<file path="config.mk">
export PLATFORM = asap7
export DESIGN_NAME = uart_reg_cmd_ctrl
export DESIGN_NICKNAME = d
export VERILOG_FILES = /design/src/rtl/uart_reg_cmd_ctrl.sv
export SDC_FILE = /design/constraint.sdc
export NUM_CORES = 1
export LEC_CHECK = 0
export BUFFER_PORTS_ARGS = -buffer_cell BUFx2_ASAP7_75t_R
export CAP_MARGIN = 20
export CORE_ASPECT_RATIO = 0.75
export CORE_MARGIN = 1
export CORE_UTILIZATION = 40
export CORNER = BC
export DETAILED_ROUTE_END_ITERATION = 12
export GPL_ROUTABILITY_DRIVEN = 0
export GPL_TIMING_DRIVEN = 0
export PLACE_DENSITY_LB_ADDON = 0.3
export SLEW_MARGIN = 25
export SYNTH_ARGS = -nofsm -noshare
export SYNTH_HDL_FRONTEND = slang
export SYNTH_SLANG_ARGS = --single-unit
</file>
<file path="constraint.sdc">
# times in ps, capacitances in fF
create_clock -name clk -period 255 [get_ports clk]
set_input_delay 51 -clock clk [delete_from_list [all_inputs] [get_ports clk]]
set_output_delay 51 -clock clk [all_outputs]
set_load 3 [all_outputs]
</file>
<file path="src/rtl/uart_reg_cmd_ctrl.sv">
`default_nettype none
// ============================================================================
// Module      : uart_reg_cmd_ctrl
// Description : Command sequencer between the UART byte RX/TX pair and the
//               internal register bus. Parses write (A5 addr dh dl) and read
//               (5A addr) frames and issues one register access per frame.
//               Sends response frames back one byte per TX handshake: 4B for
//               a write, 52 dh dl for a read, EE on error.
// Revision    : 1.0 - initial release
// ============================================================================
module uart_reg_cmd_ctrl #(
    parameter int ADDR_W     = 8,
    parameter int DATA_W     = 16,
    parameter int GAP_CLKS   = 108500,
    parameter int RD_TIMEOUT = 255
) (
    input  logic              clk,
    input  logic              rst,
    // UART receiver side
    input  logic              rx_valid,
    input  logic [7:0]        rx_data,
    // UART transmitter side
    output logic              tx_valid,
    output logic [7:0]        tx_data,
    input  logic              tx_done,
    // Register bus master
    output logic              reg_wr_en,
    output logic              reg_rd_en,
    output logic [ADDR_W-1:0] reg_addr,
    output logic [DATA_W-1:0] reg_wdata,
    input  logic [DATA_W-1:0] reg_rdata,
    input  logic              reg_rvalid,
    // Status
    output logic              busy,
    output logic              err_pulse
);

    // ------------------------------------------------------------------------
    // Frame and response byte codes
    // ------------------------------------------------------------------------
    localparam logic [7:0] c_CMD_WR  = 8'hA5;
    localparam logic [7:0] c_CMD_RD  = 8'h5A;
    localparam logic [7:0] c_RSP_WR  = 8'h4B;
    localparam logic [7:0] c_RSP_RD  = 8'h52;
    localparam logic [7:0] c_RSP_ERR = 8'hEE;

    // Counter widths sized so the terminal value always fits
    localparam int c_GAP_W = $clog2(GAP_CLKS + 1);
    localparam int c_TO_W  = $clog2(RD_TIMEOUT + 1);

    // The gap counter holds the number of idle clocks already seen; reaching
    // GAP_CLKS-1 with yet another idle clock means GAP_CLKS have elapsed.
    localparam logic [c_GAP_W-1:0] c_GAP_LAST = c_GAP_W'(GAP_CLKS - 1);
    // The read timer starts at 1 in the strobe cycle itself, so the check
    // against RD_TIMEOUT-1 fires on the RD_TIMEOUT-th clock after reg_rd_en.
    localparam logic [c_TO_W-1:0]  c_TO_LAST  = c_TO_W'(RD_TIMEOUT - 1);

    // ------------------------------------------------------------------------
    // State encoding
    // ------------------------------------------------------------------------
    typedef enum logic [3:0] {
        S_IDLE    = 4'd0,
        S_ADDR    = 4'd1,
        S_DHI     = 4'd2,
        S_DLO     = 4'd3,
        S_WR      = 4'd4,
        S_RD      = 4'd5,
        S_RD_WAIT = 4'd6,
        S_TX_SEND = 4'd7,
        S_TX_WAIT = 4'd8
    } state_t;

    state_t              r_state;
    logic                r_is_read;
    logic [c_GAP_W-1:0]  r_gap_cnt;
    logic [c_TO_W-1:0]   r_to_cnt;

    // Response frame: first byte plus captured read data for bytes 1 and 2
    logic [7:0]          r_resp_code;
    logic [DATA_W-1:0]   r_rdata_cap;
    logic [1:0]          r_tx_len;
    logic [1:0]          r_tx_idx;

    // Registered outputs
    logic                r_tx_valid;
    logic [7:0]          r_tx_data;
    logic                r_wr_en;
    logic                r_rd_en;
    logic [ADDR_W-1:0]   r_addr;
    logic [DATA_W-1:0]   r_wdata;
    logic                r_err;

    logic [1:0]          w_idx_next;
    logic [7:0]          w_next_byte;
    logic                w_gap_hit;
    logic                w_to_hit;

    assign w_idx_next = r_tx_idx + 2'd1;
    assign w_gap_hit  = (r_gap_cnt == c_GAP_LAST);
    assign w_to_hit   = (r_to_cnt >= c_TO_LAST);

    // Select the response byte that follows the one just acknowledged
    always_comb begin
        w_next_byte = r_resp_code;
        case (w_idx_next)
            2'd1:    w_next_byte = r_rdata_cap[DATA_W-1 -: 8];
            2'd2:    w_next_byte = r_rdata_cap[7:0];
            default: w_next_byte = r_resp_code;
        endcase
    end

    // Main sequencer: frame parsing, register access and response serialising
    always_ff @(posedge clk) begin
        if (rst) begin
            r_state     <= S_IDLE;
            r_is_read   <= 1'b0;
            r_gap_cnt   <= '0;
            r_to_cnt    <= '0;
            r_resp_code <= 8'h00;
            r_rdata_cap <= '0;
            r_tx_len    <= 2'd0;
            r_tx_idx    <= 2'd0;
            r_tx_valid  <= 1'b0;
            r_tx_data   <= 8'h00;
            r_wr_en     <= 1'b0;
            r_rd_en     <= 1'b0;
            r_addr      <= '0;
            r_wdata     <= '0;
            r_err       <= 1'b0;
        end else begin
            // Strobes and pulses default low; each is raised for one cycle
            r_tx_valid <= 1'b0;
            r_wr_en    <= 1'b0;
            r_rd_en    <= 1'b0;
            r_err      <= 1'b0;

            case (r_state)
                S_IDLE: begin
                    if (rx_valid) begin
                        r_gap_cnt <= '0;
                        if (rx_data == c_CMD_WR) begin
                            r_is_read <= 1'b0;
                            r_state   <= S_ADDR;
                        end else if (rx_data == c_CMD_RD) begin
                            r_is_read <= 1'b1;
                            r_state   <= S_ADDR;
                        end else begin
                            // Unknown command: single-byte error response
                            r_resp_code <= c_RSP_ERR;
                            r_tx_len    <= 2'd1;
                            r_tx_idx    <= 2'd0;
                            r_tx_valid  <= 1'b1;
                            r_tx_data   <= c_RSP_ERR;
                            r_err       <= 1'b1;
                            r_state     <= S_TX_SEND;
                        end
                    end
                end

                S_ADDR: begin
                    if (rx_valid) begin
                        r_gap_cnt <= '0;
                        r_addr    <= rx_data[ADDR_W-1:0];
                        if (r_is_read) begin
                            r_rd_en  <= 1'b1;
                            r_to_cnt <= '0;
                            r_state  <= S_RD;
                        end else begin
                            r_state  <= S_DHI;
                        end
                    end else if (w_gap_hit) begin
                        // Host stalled mid-frame: drop the frame silently
                        r_err   <= 1'b1;
                        r_state <= S_IDLE;
                    end else begin
                        r_gap_cnt <= r_gap_cnt + 1'b1;
                    end
                end

                S_DHI: begin
                    if (rx_valid) begin
                        r_gap_cnt                <= '0;
                        r_wdata[DATA_W-1 -: 8]   <= rx_data;
                        r_state                  <= S_DLO;
                    end else if (w_gap_hit) begin
                        r_err   <= 1'b1;
                        r_state <= S_IDLE;
                    end else begin
                        r_gap_cnt <= r_gap_cnt + 1'b1;
                    end
                end

                S_DLO: begin
                    if (rx_valid) begin
                        // Write strobe goes out the very next clock
                        r_gap_cnt     <= '0;
                        r_wdata[7:0]  <= rx_data;
                        r_wr_en       <= 1'b1;
                        r_state       <= S_WR;
                    end else if (w_gap_hit) begin
                        r_err   <= 1'b1;
                        r_state <= S_IDLE;
                    end else begin
                        r_gap_cnt <= r_gap_cnt + 1'b1;
                    end
                end

                S_WR: begin
                    r_resp_code <= c_RSP_WR;
                    r_tx_len    <= 2'd1;
                    r_tx_idx    <= 2'd0;
                    r_tx_valid  <= 1'b1;
                    r_tx_data   <= c_RSP_WR;
                    r_state     <= S_TX_SEND;
                end

                S_RD: begin
                    r_to_cnt <= c_TO_W'(1);
                    r_state  <= S_RD_WAIT;
                end

                S_RD_WAIT: begin
                    // Data is checked first so a late rvalid on the expiry
                    // clock still produces a data response
                    if (reg_rvalid) begin
                        r_rdata_cap <= reg_rdata;
                        r_resp_code <= c_RSP_RD;
                        r_tx_len    <= 2'd3;
                        r_tx_idx    <= 2'd0;
                        r_tx_valid  <= 1'b1;
                        r_tx_data   <= c_RSP_RD;
                        r_state     <= S_TX_SEND;
                    end else if (w_to_hit) begin
                        r_resp_code <= c_RSP_ERR;
                        r_tx_len    <= 2'd1;
                        r_tx_idx    <= 2'd0;
                        r_tx_valid  <= 1'b1;
                        r_tx_data   <= c_RSP_ERR;
                        r_err       <= 1'b1;
                        r_state     <= S_TX_SEND;
                    end else begin
                        r_to_cnt <= r_to_cnt + 1'b1;
                    end
                end

                S_TX_SEND: begin
                    r_state <= S_TX_WAIT;
                end

                S_TX_WAIT: begin
                    if (tx_done) begin
                        if (w_idx_next == r_tx_len) begin
                            r_state <= S_IDLE;
                        end else begin
                            r_tx_idx   <= w_idx_next;
                            r_tx_valid <= 1'b1;
                            r_tx_data  <= w_next_byte;
                            r_state    <= S_TX_SEND;
                        end
                    end
                end

                default: begin
                    r_state <= S_IDLE;
                end
            endcase
        end
    end

    assign tx_valid  = r_tx_valid;
    assign tx_data   = r_tx_data;
    assign reg_wr_en = r_wr_en;
    assign reg_rd_en = r_rd_en;
    assign reg_addr  = r_addr;
    assign reg_wdata = r_wdata;
    assign err_pulse = r_err;
    assign busy      = (r_state != S_IDLE);

endmodule
`default_nettype wire

</file>
==> run_results.csv, run 1 <==
group,metric,value,unit
global_route,track_usage,7.90,%
worst_setup_path,cp-end-kind,"flip-flop",
worst_setup_path,rr_startpoint,"r_state[2]",
worst_setup_path,worstSetupPathType,"reg2reg",
power,p_clk_share,18.6,%
worst_setup_path,crit_top_cell,"BUFx2",
timing,fmaxAchievable,4.22,GHz
detailed_routing,drc,0,
power,seq_power_share,39.3,%
cts,clock-sinks,89,
timing,hold_ws,17.6,ps
floorplanning,die_area,217,um^2
worst_setup_path,worstPathCellList,"BUFx3, NAND2x1, OR2x2, BUFx2, OR3x1, BUFx2, BUFx2, NAND2x1, OA211x2",
timing,rsz0062_at_grt,"no",
layout,nNetsFinal,625,
cts,path_clk_slew,24,ps
timing,tns,0,ps
logic_synthesis,synth_area,64.8,um^2
cts,cts-buffers-inserted,9,
timing,finalSetupViolations,0,
floorplanning,fp.dieW,16.7,um
worst_setup_path,cp-start-kind,"flip-flop",
place,dp_hpwl,1030,um
worst_setup_path,rr_worst_depth,9,
worst_setup_path,path_buf_inv,4,
timing,skew,4.17,ps
worst_setup_path,r2r_slack,18,ps
worst_setup_path,timing.rr.end,"reg_wdata[6]",
detailed_routing,wire_per_inst,2.00,um
floorplanning,rows,40,
flow_run,max_cap_viol_count,0,
timing,final_hold_viol_count,0,
logic_synthesis,synth.net_count,550,
worst_setup_path,crit_family,"buffers and inverters",
timing,slew_violations,0,
floorplanning,core,158,um^2
logic_synthesis,synth-seq-area-share,40.1,%
cts,cts_buffer_depth,2,
outcome,status,"complete, no violations",
floorplanning,initial_utilization,41.0,%
global_route,grt_pass1_wl,2200,um
cts,holdBufCountCts,0,
detailed_routing,dr.pass1.iters,4,
worst_setup_path,cp_max_fo,10,
logic_synthesis,synth_cell_types,31,
power,power_switching_share,36.3,%
cts,cts_resized,0,
worst_setup_path,required,297,ps
worst_setup_path,arrival,279,ps
logic_synthesis,yosys_warnings,1,
detailed_routing,drt_iter0_drc,91,
cts,post_cts.repair.setup_buffers,0,
floorplanning,io_pins,66,
detailed_routing,drt_wl_total,1360,um
power,power_density,26000,nW/um^2
layout,num_antenna_cells,0,
place,port_buffers,64,
floorplanning,die_h,13.0,um
worst_hold_path,hold_end,"r_rdata_cap[8]",
timing,worst_slack,18.2,ps
timing,fin_crit_sh,92.9,%
timing,relSlewSlack,74.9,%
detailed_routing,vias,4913,
power,p_comb_share,42.1,%
cts,tritoncts,"done",
timing,final.min_clock_period,237,ps
worst_hold_path,holdPathStages,2,
worst_hold_path,worstHoldPathType,"in2reg",
detailed_routing,vias_per_cell,7.21,
detailed_routing,postRouteAntennaNets,0,
power,vdd_ir_drop_max,6.42,mV
global_route,grt_pass1_vias,4553,
power,switchingPower,0.695,mW
power,p_int,1.22,mW
global_route,grt-ovfl-total,0,
cts,cts_root_buffer,"BUFx4",
place,pre_cts_ws,6.14,ps
global_route,grt_max_degree,16,
logic_synthesis,syn_avg_cell_area,0.124,um^2
worst_setup_path,critical_path.max_stage_delay,44,ps
layout,area_growth_syn_to_layout,13.7,%
cts,clk_latency,51,ps
worst_hold_path,min_from,"reg_rdata[8]",
cts,htreeDepth,3,
logic_synthesis,synth-seq-cells,89,
logic_synthesis,syn_inst,521,
worst_setup_path,critPathSlowestCell,"DFFHQNx1",
timing,tightest_slew,80.4,ps
power,leakage,46.6,nW
layout,drive_gt1_share,35.9,%
-- layer usage --
metal  GRT usage [%]  wire length [um]  vias to the layer above
M1                 -                 -                     1956
M2              19.1               579                     2599
M3              14.0               582                      307
M4              3.07               151                       48
M5              2.60                45                        3
M6                 0                 2                        0
M7                 0                 0                        -
-- worst reg2reg max path, stage delays in order (launching register included) --
cell      delay [ps]
DFFHQNx1          44
BUFx3             23
NAND2x1           10
OR2x2             18
BUFx2             20
OR3x1             26
BUFx2             25
BUFx2             30
NAND2x1           13
OA211x2           20
-- worst max path at each step --
stage                       from            end  slack [ps]  cells past startpoint
finish                r_state[2]   reg_wdata[6]          18                      9
global route          r_state[2]   reg_wdata[6]          11                      9
CTS                   r_state[2]   reg_wdata[6]          21                      9
detailed placement    rx_data[6]     tx_data[6]           6                      9
global placement      rx_data[6]     tx_data[6]           7                      9
floorplan           r_gap_cnt[0]  r_gap_cnt[16]          29                      7
-- flip-flops by register name, summed over array words and instances (netlist names), 2 cells and up --
register     count
reg_wdata       16
r_rdata_cap     16
reg_addr         8
r_resp_code      5
r_state          4
r_gap_cnt       17
r_to_cnt         8
tx_data          8
r_tx_idx         2
-- cells by family after synthesis --
logic type | synth area share [%]
compound gates | 26.7
buf+inv | 8.57
simple gates | 24.0
flops | 40.1
xor+xnor | 0.743
-- cells in the mapped netlist (all sizes together) --
library cell	instances	area share [%]
OAI21	18	3.2
AO21	49	6.6
OA211	55	9.9
AND5	2	0.36
OR2	10	1.4
NOR3	2	0.50
AOI21	11	2.0
INV	71	4.8
AND4	8	1.3
AOI22	1	0.23
AOI211	1	0.27
OA33	1	0.23
AO31	1	0.36
AO32	1	0.18
DFFHQN	89	40
OR3	20	2.8
NOR2	16	2.2
AO33	1	0.23
NAND2	45	6.1
NAND3	5	1.2
AND2	13	1.8
OA21	19	3.0
AO221	2	0.45
OR5	4	0.72
XOR2	3	0.74
BUF	32	3.8
AND3	30	4.1
OR4	11	1.7
-- final cells by class --
cell class                      count  area (um^2)
Buffer                             32         2.45
Clock buffer                       12         1.50
Clock inverter                      4        0.394
Fill cell                         796         84.4
Inverter                           71         3.11
Multi-Input combinational cell    329         33.3
Sequential cell                    89         26.0
Tap cell                           80         2.33
Timing Repair Buffer               64         4.67
-- per-stage QoR --
step | total power [mW] | cells | util [%] | area, um^2
after global placement | 1.57 | 665 | 45.4 | 71.8
after floorplan | 1.43 | 521 | - | 64.8
after detailed placement | 1.58 | 665 | 45.4 | 71.8
after CTS | 1.92 | 681 | 46.6 | 73.7
final | 1.91 | 681 | 46.6 | 73.7
after global routing | 1.97 | 681 | 46.6 | 73.7
-- cell usage in the layout, fill, tap and decap left out, types with 2 or more instances in the layout --
cell type	Yosys	layout
AO21x1	49	49
AND3x1	30	30
NAND3x1	5	5
AND4x1	8	8
INVx1	71	71
NOR3x1	2	2
OR3x1	19	19
BUFx4	0	9
OR4x1	11	11
OA21x2	19	19
OAI21x1	18	18
NOR2x1	16	16
OR2x2	10	10
BUFx12	0	2
AO221x1	2	2
DFFHQNx1	89	89
XOR2x2	3	3
BUFx2	26	90
BUFx4f	1	2
BUFx3	5	5
AOI21x1	11	11
AND5x1	2	2
OR5x1	4	4
INVx5	0	2
OA211x2	55	55
NAND2x1	45	45
AND2x2	13	13
-- power by group through the flow --
stage	Combinational, mW	Clock (mW)	Sequential, mW
4_1_cts	0.806	0.360	0.751
6_report	0.805	0.356	0.751
3_5_place_dp	0.804	0	0.774
3_3_place_gp	0.800	0	0.773
5_1_grt	0.843	0.373	0.756
2_1_floorplan	0.660	0	0.767
(Power assumes the default switching activity.)
==> inputs of run 2 (changes only) <==
CTS_CLUSTER_DIAMETER = 40   (was default)
PLACE_DENSITY_LB_ADDON = default   (was 0.3)
clock period = 290 ps   (was 255 ps; I/O delays follow)
==> run 2 against run 1 <==
Combinational power decreased by 12%. Hold slack improved by 8.6 ps. Cell area increased by 0.53%. Register-to-register slack improved by 35 ps. First-iteration DRC count decreased by 5.5%. Via count decreased by 1.9%. Largest power group unchanged. Setup slack improved by 34 ps.
==> run_results.csv, run 2 (synthesized netlist as in run 1, its figures left out) <==
group,metric,value,unit
floorplanning,core,158,um^2
worst_setup_path,critical_path.max_stage_delay,44,ps
cts,tritoncts,"done",
detailed_routing,dr.pass1.iters,3,
floorplanning,die_area,217,um^2
layout,nFillCells,847,
cts,cts_buffer_depth,2,
place,dp_hpwl,1030,um
layout,top_register,"r_gap_cnt",
cts,clk_latency,49,ps
cts,post_cts.repair.setup_buffers,0,
cts,cts_root_buffer,"BUFx4",
layout,fin_util,46.9,%
global_route,grt-ovfl-total,0,
layout,final_common_cell,"BUFx2",
layout,final_cell_area,74.1,um^2
worst_setup_path,cp-start-kind,"flip-flop",
cts,cts_resized,0,
place,pre_cts_ws,31.2,ps
detailed_routing,drt_wl_total,1380,um
timing,tightest_slew,79.1,ps
timing,hold_ws,26.2,ps
timing,skew,3.54,ps
cts,htreeDepth,3,
cts,path_clk_slew,21,ps
outcome,status,"complete, no violations",
cts,holdBufCountCts,0,
worst_setup_path,worstPathCellList,"BUFx3, AND3x1, NAND2x1, BUFx2",
detailed_routing,drc,0,
detailed_routing,vias_per_cell,7.08,
floorplanning,initial_utilization,41.0,%
detailed_routing,wire_per_inst,2.03,um
power,finalPower,1.73,mW
layout,drive_gt1_share,35.9,%
layout,nNetsFinal,625,
place,place_area,71.8,um^2
global_route,grt_pass1_wl,2170,um
power,vdd_ir_drop_max,6.56,mV
timing,rsz0062_at_grt,"no",
detailed_routing,vias,4821,
timing,final_hold_viol_count,0,
cts,clock-sinks,89,
timing,worst_slack,51.7,ps
timing,finalSetupViolations,0,
worst_setup_path,required,232,ps
place,dp.cells,665,
global_route,grt_pass1_vias,4468,
floorplanning,fp.dieW,16.7,um
layout,num_antenna_cells,0,
timing,slew_violations,0,
flow_run,max_cap_viol_count,0,
worst_setup_path,cp-end-kind,"primary output",
timing,tns,0,ps
timing,fin_crit_sh,82.2,%
layout,largest_reg_flops,17,
worst_setup_path,worstSetupPathType,"reg2out",
floorplanning,die_h,13.0,um
layout,area_growth_syn_to_layout,14.3,%
global_route,track_usage,7.80,%
place,port_buffers,64,
timing,final.min_clock_period,238,ps
detailed_routing,postRouteAntennaNets,0,
worst_setup_path,arrival,180,ps
worst_setup_path,critPathSlowestCell,"DFFHQNx1",
timing,relSlewSlack,75.3,%
worst_hold_path,worstHoldPathType,"in2reg",
global_route,grt_max_degree,15,
layout,final_cell_mix,"92 x BUFx2, 89 x DFFHQNx1, 71 x INVx1",
cts,cts-buffers-inserted,9,
timing,fmaxAchievable,4.20,GHz
floorplanning,io_pins,66,
power,power_density,23300,nW/um^2
worst_setup_path,cp_max_fo,10,
layout,instances_no_fill,681,
power,leakage,47.1,nW
detailed_routing,drt_iter0_drc,86,
floorplanning,rows,40,
==> run 2: path summary, 6_finish.rpt <==
check,startpoint,end,slack (ps),depth (start not counted)
setup / recovery,r_state[2],busy,52,4
hold / removal,reg_rdata[15],r_rdata_cap[15],26,2
setup reg to reg,r_state[3],tx_data[6],54,8
hold reg to reg,r_gap_cnt[4],r_gap_cnt[4],41,1
==> run 2: layout make-up <==
type	instances	area (um^2)	share of cell area (%)
Timing Repair Buffer	64	4.67	6.30
Clock inverter	1	0.117	0.157
Sequential cell	89	26.0	35.0
Clock buffer	15	2.17	2.93
Buffer	32	2.45	3.31
Inverter	71	3.11	4.19
Tap cell	80	2.33	3.15
Multi-Input combinational cell	329	33.3	44.9
==> run 2: power breakdown <==
group | total (mW) | switching, mW | internal, mW | leakage, nW
clock network | 0.359 | 0.165 | 0.194 | 1.96
registers | 0.660 | 0.0519 | 0.608 | 14.6
logic | 0.710 | 0.386 | 0.323 | 30.5
==> run 2: worst max-delay path: cells and delay by family, from the launching register on <==
family,cells,cell delay [ps]
AND/OR/NAND/NOR,2,44
flip-flops,1,44
buffers and inverters,2,42
==> run 2: per-layer routing <==
metal	wire (um)	up-vias	share of wire [%]	track usage [%]
M1	-	1956	-	-
M2	621	2576	45	19.5
M3	579	248	42	13.5
M4	140	41	10	3.21
M5	38	0	2.8	2.20
M6	0	0	0	0
M7	0	-	0	0
==> inputs of run 3 (changes only) <==
clock period = 200 ps   (was 290 ps; I/O delays follow)
==> run 3 against run 2 <==
The run now ends with setup timing unresolved. Via count grew 7.4%. Non-clock buffer count increased by 51. Routed wire length increased by 5.4%. Largest power group unchanged. Clock skew down 0.077 ps. Register-to-register slack worse by 66 ps. Cell area rose by 9.2%. Critical path depth up 4. Combinational power increased by 80%. Setup slack worse by 65 ps. Sequential power increased by 45%. Final cell count is 7.5% higher.
==> run_results.csv, run 3 (synthesized netlist as in run 1, its figures left out) <==
group,metric,value,unit
outcome,status,"finished with violations",
outcome,failed_checks,"setup timing",
power,vdd_ir_drop_max,8.04,mV
power,finalPower,2.76,mW
timing,worst_slack,-13.0,ps
detailed_routing,m2_length,664,um
detailed_routing,route.m3.wl,627,um
floorplanning,rows,40,
timing,slew_violations,0,
power,leakage,57.7,nW
timing,finalSetupViolations,19,
timing,skew,3.46,ps
layout,top_register,"r_gap_cnt",
cts,clock-sinks,89,
worst_setup_path,cp-start-kind,"flip-flop",
detailed_routing,drt_wl_total,1450,um
cts,path_clk_slew,21,ps
detailed_routing,vias_per_cell,7.07,
timing,rsz0062_at_grt,"yes",
global_route,grt_pass1_wl,2300,um
timing,final.min_clock_period,213,ps
timing,tightest_slew,51.3,ps
floorplanning,fp.dieW,16.7,um
layout,final_common_cell,"DFFHQNx1",
cts,htreeDepth,3,
global_route,grt_max_degree,15,
worst_setup_path,cp-end-kind,"flip-flop",
detailed_routing,wire_per_inst,1.99,um
power,power_density,34200,nW/um^2
floorplanning,die_h,13.0,um
detailed_routing,vias,5176,
layout,largest_reg_flops,17,
worst_hold_path,worstHoldPathType,"in2reg",
layout,nNetsFinal,676,
layout,final_cell_mix,"85 x DFFHQNx1, 81 x BUFx2, 67 x INVx1",
detailed_routing,dr.pass1.iters,3,
floorplanning,io_pins,66,
global_route,use_m3,14.2,%
floorplanning,initial_utilization,41.0,%
cts,tritoncts,"done",
layout,drive_gt1_share,44.5,%
worst_setup_path,arrival,255,ps
place,port_buffers,64,
timing,fmaxAchievable,4.69,GHz
flow_run,max_cap_viol_count,0,
place,pre_cts_ws,-31.0,ps
detailed_routing,postRouteAntennaNets,0,
detailed_routing,drt_iter0_drc,103,
worst_setup_path,cp_max_fo,6,
global_route,grt_pass1_vias,4693,
detailed_routing,wl_m4,126,um
global_route,grt.busiest_layer,"M2",
global_route,grt_util_m2,21.2,%
timing,relSlewSlack,84.0,%
cts,cts_buffer_depth,2,
layout,num_antenna_cells,0,
cts,cts_root_buffer,"BUFx4",
layout,area_growth_syn_to_layout,24.8,%
timing,tns,-182,ps
global_route,grt-ovfl-total,0,
cts,holdBufCountCts,0,
floorplanning,die_area,217,um^2
place,dp_hpwl,1030,um
floorplanning,core,158,um^2
cts,clk_latency,49,ps
detailed_routing,drc,0,
global_route,m4_usage,2.51,%
worst_setup_path,required,242,ps
layout,final_cell_area,80.9,um^2
cts,cts-buffers-inserted,9,
place,place_area,72.7,um^2
global_route,track_usage,8.18,%
timing,fin_crit_sh,106,%
timing,final_hold_viol_count,0,
worst_setup_path,worstSetupPathType,"reg2reg",
## run 3: cell count changes in the layout (fill, tap and decap cells not counted), sizes merged
| cell | previous run | this run |
|---|---|---|
| INV | 72 | 73 |
| BUF | 111 | 161 |
## run 3: critical path, cell delays in order, from the launching register on
cell      delay, ps
DFFHQNx2         48
BUFx6f           17
INVx2            10
OR4x1            30
AO221x2          32
OR3x1            26
BUFx3            16
OAI21x1           8
AND2x2           16
## run 3: power breakdown
group	switching (mW)	total (mW)	internal (mW)
registers	0.0741	0.957	0.883
clock network	0.237	0.523	0.286
logic	0.634	1.28	0.649
total	0.945	2.76	1.82
## run 3: stage by stage
stage,std cells,util [%],hold WS [ps]
after floorplan,521,-,38.2
after global placement,665,46.0,40.2
after detailed placement,665,46.0,40.4
after CTS,718,49.8,6.87
after global routing,732,51.2,5.57
final,732,51.2,8.68
## run 3: timing repair
action | in CTS | in global routing
pin swaps | 13 | 19
setup endpoints to repair | 34 | 56
cloned | 2 | 2
setup buffers | 35 | 15
gates resized for setup | 15 | 17
## run 3: per-layer routing
metal / vias up / share of wire (%)
M1: 2058 / -
M2: 2799 / 46
M3: 285 / 43
M4: 34 / 8.7
M5: 0 / 2.4
M6: 0 / 0
M7: - / 0
## run 3: worst paths after layout
path	endpoint	cells after the start	slack, ps	from
setup / recovery	r_to_cnt[7]	8	-13	r_state[1]
hold / removal	r_is_read	3	9	rst
setup reg to reg	r_to_cnt[7]	8	-13	r_state[1]
hold reg to reg	r_resp_code[3]	1	42	r_resp_code[3]
## run 3: cell type report
cell class	count	area [um^2]
fill	851	77.2
multi-input combinational	329	34.3
sequential	89	26.0
timing repair buffer	118	9.89
inverter	71	3.16
buffer	29	2.95
tap	80	2.33
clock buffer	14	2.13
clock inverter	2	0.146
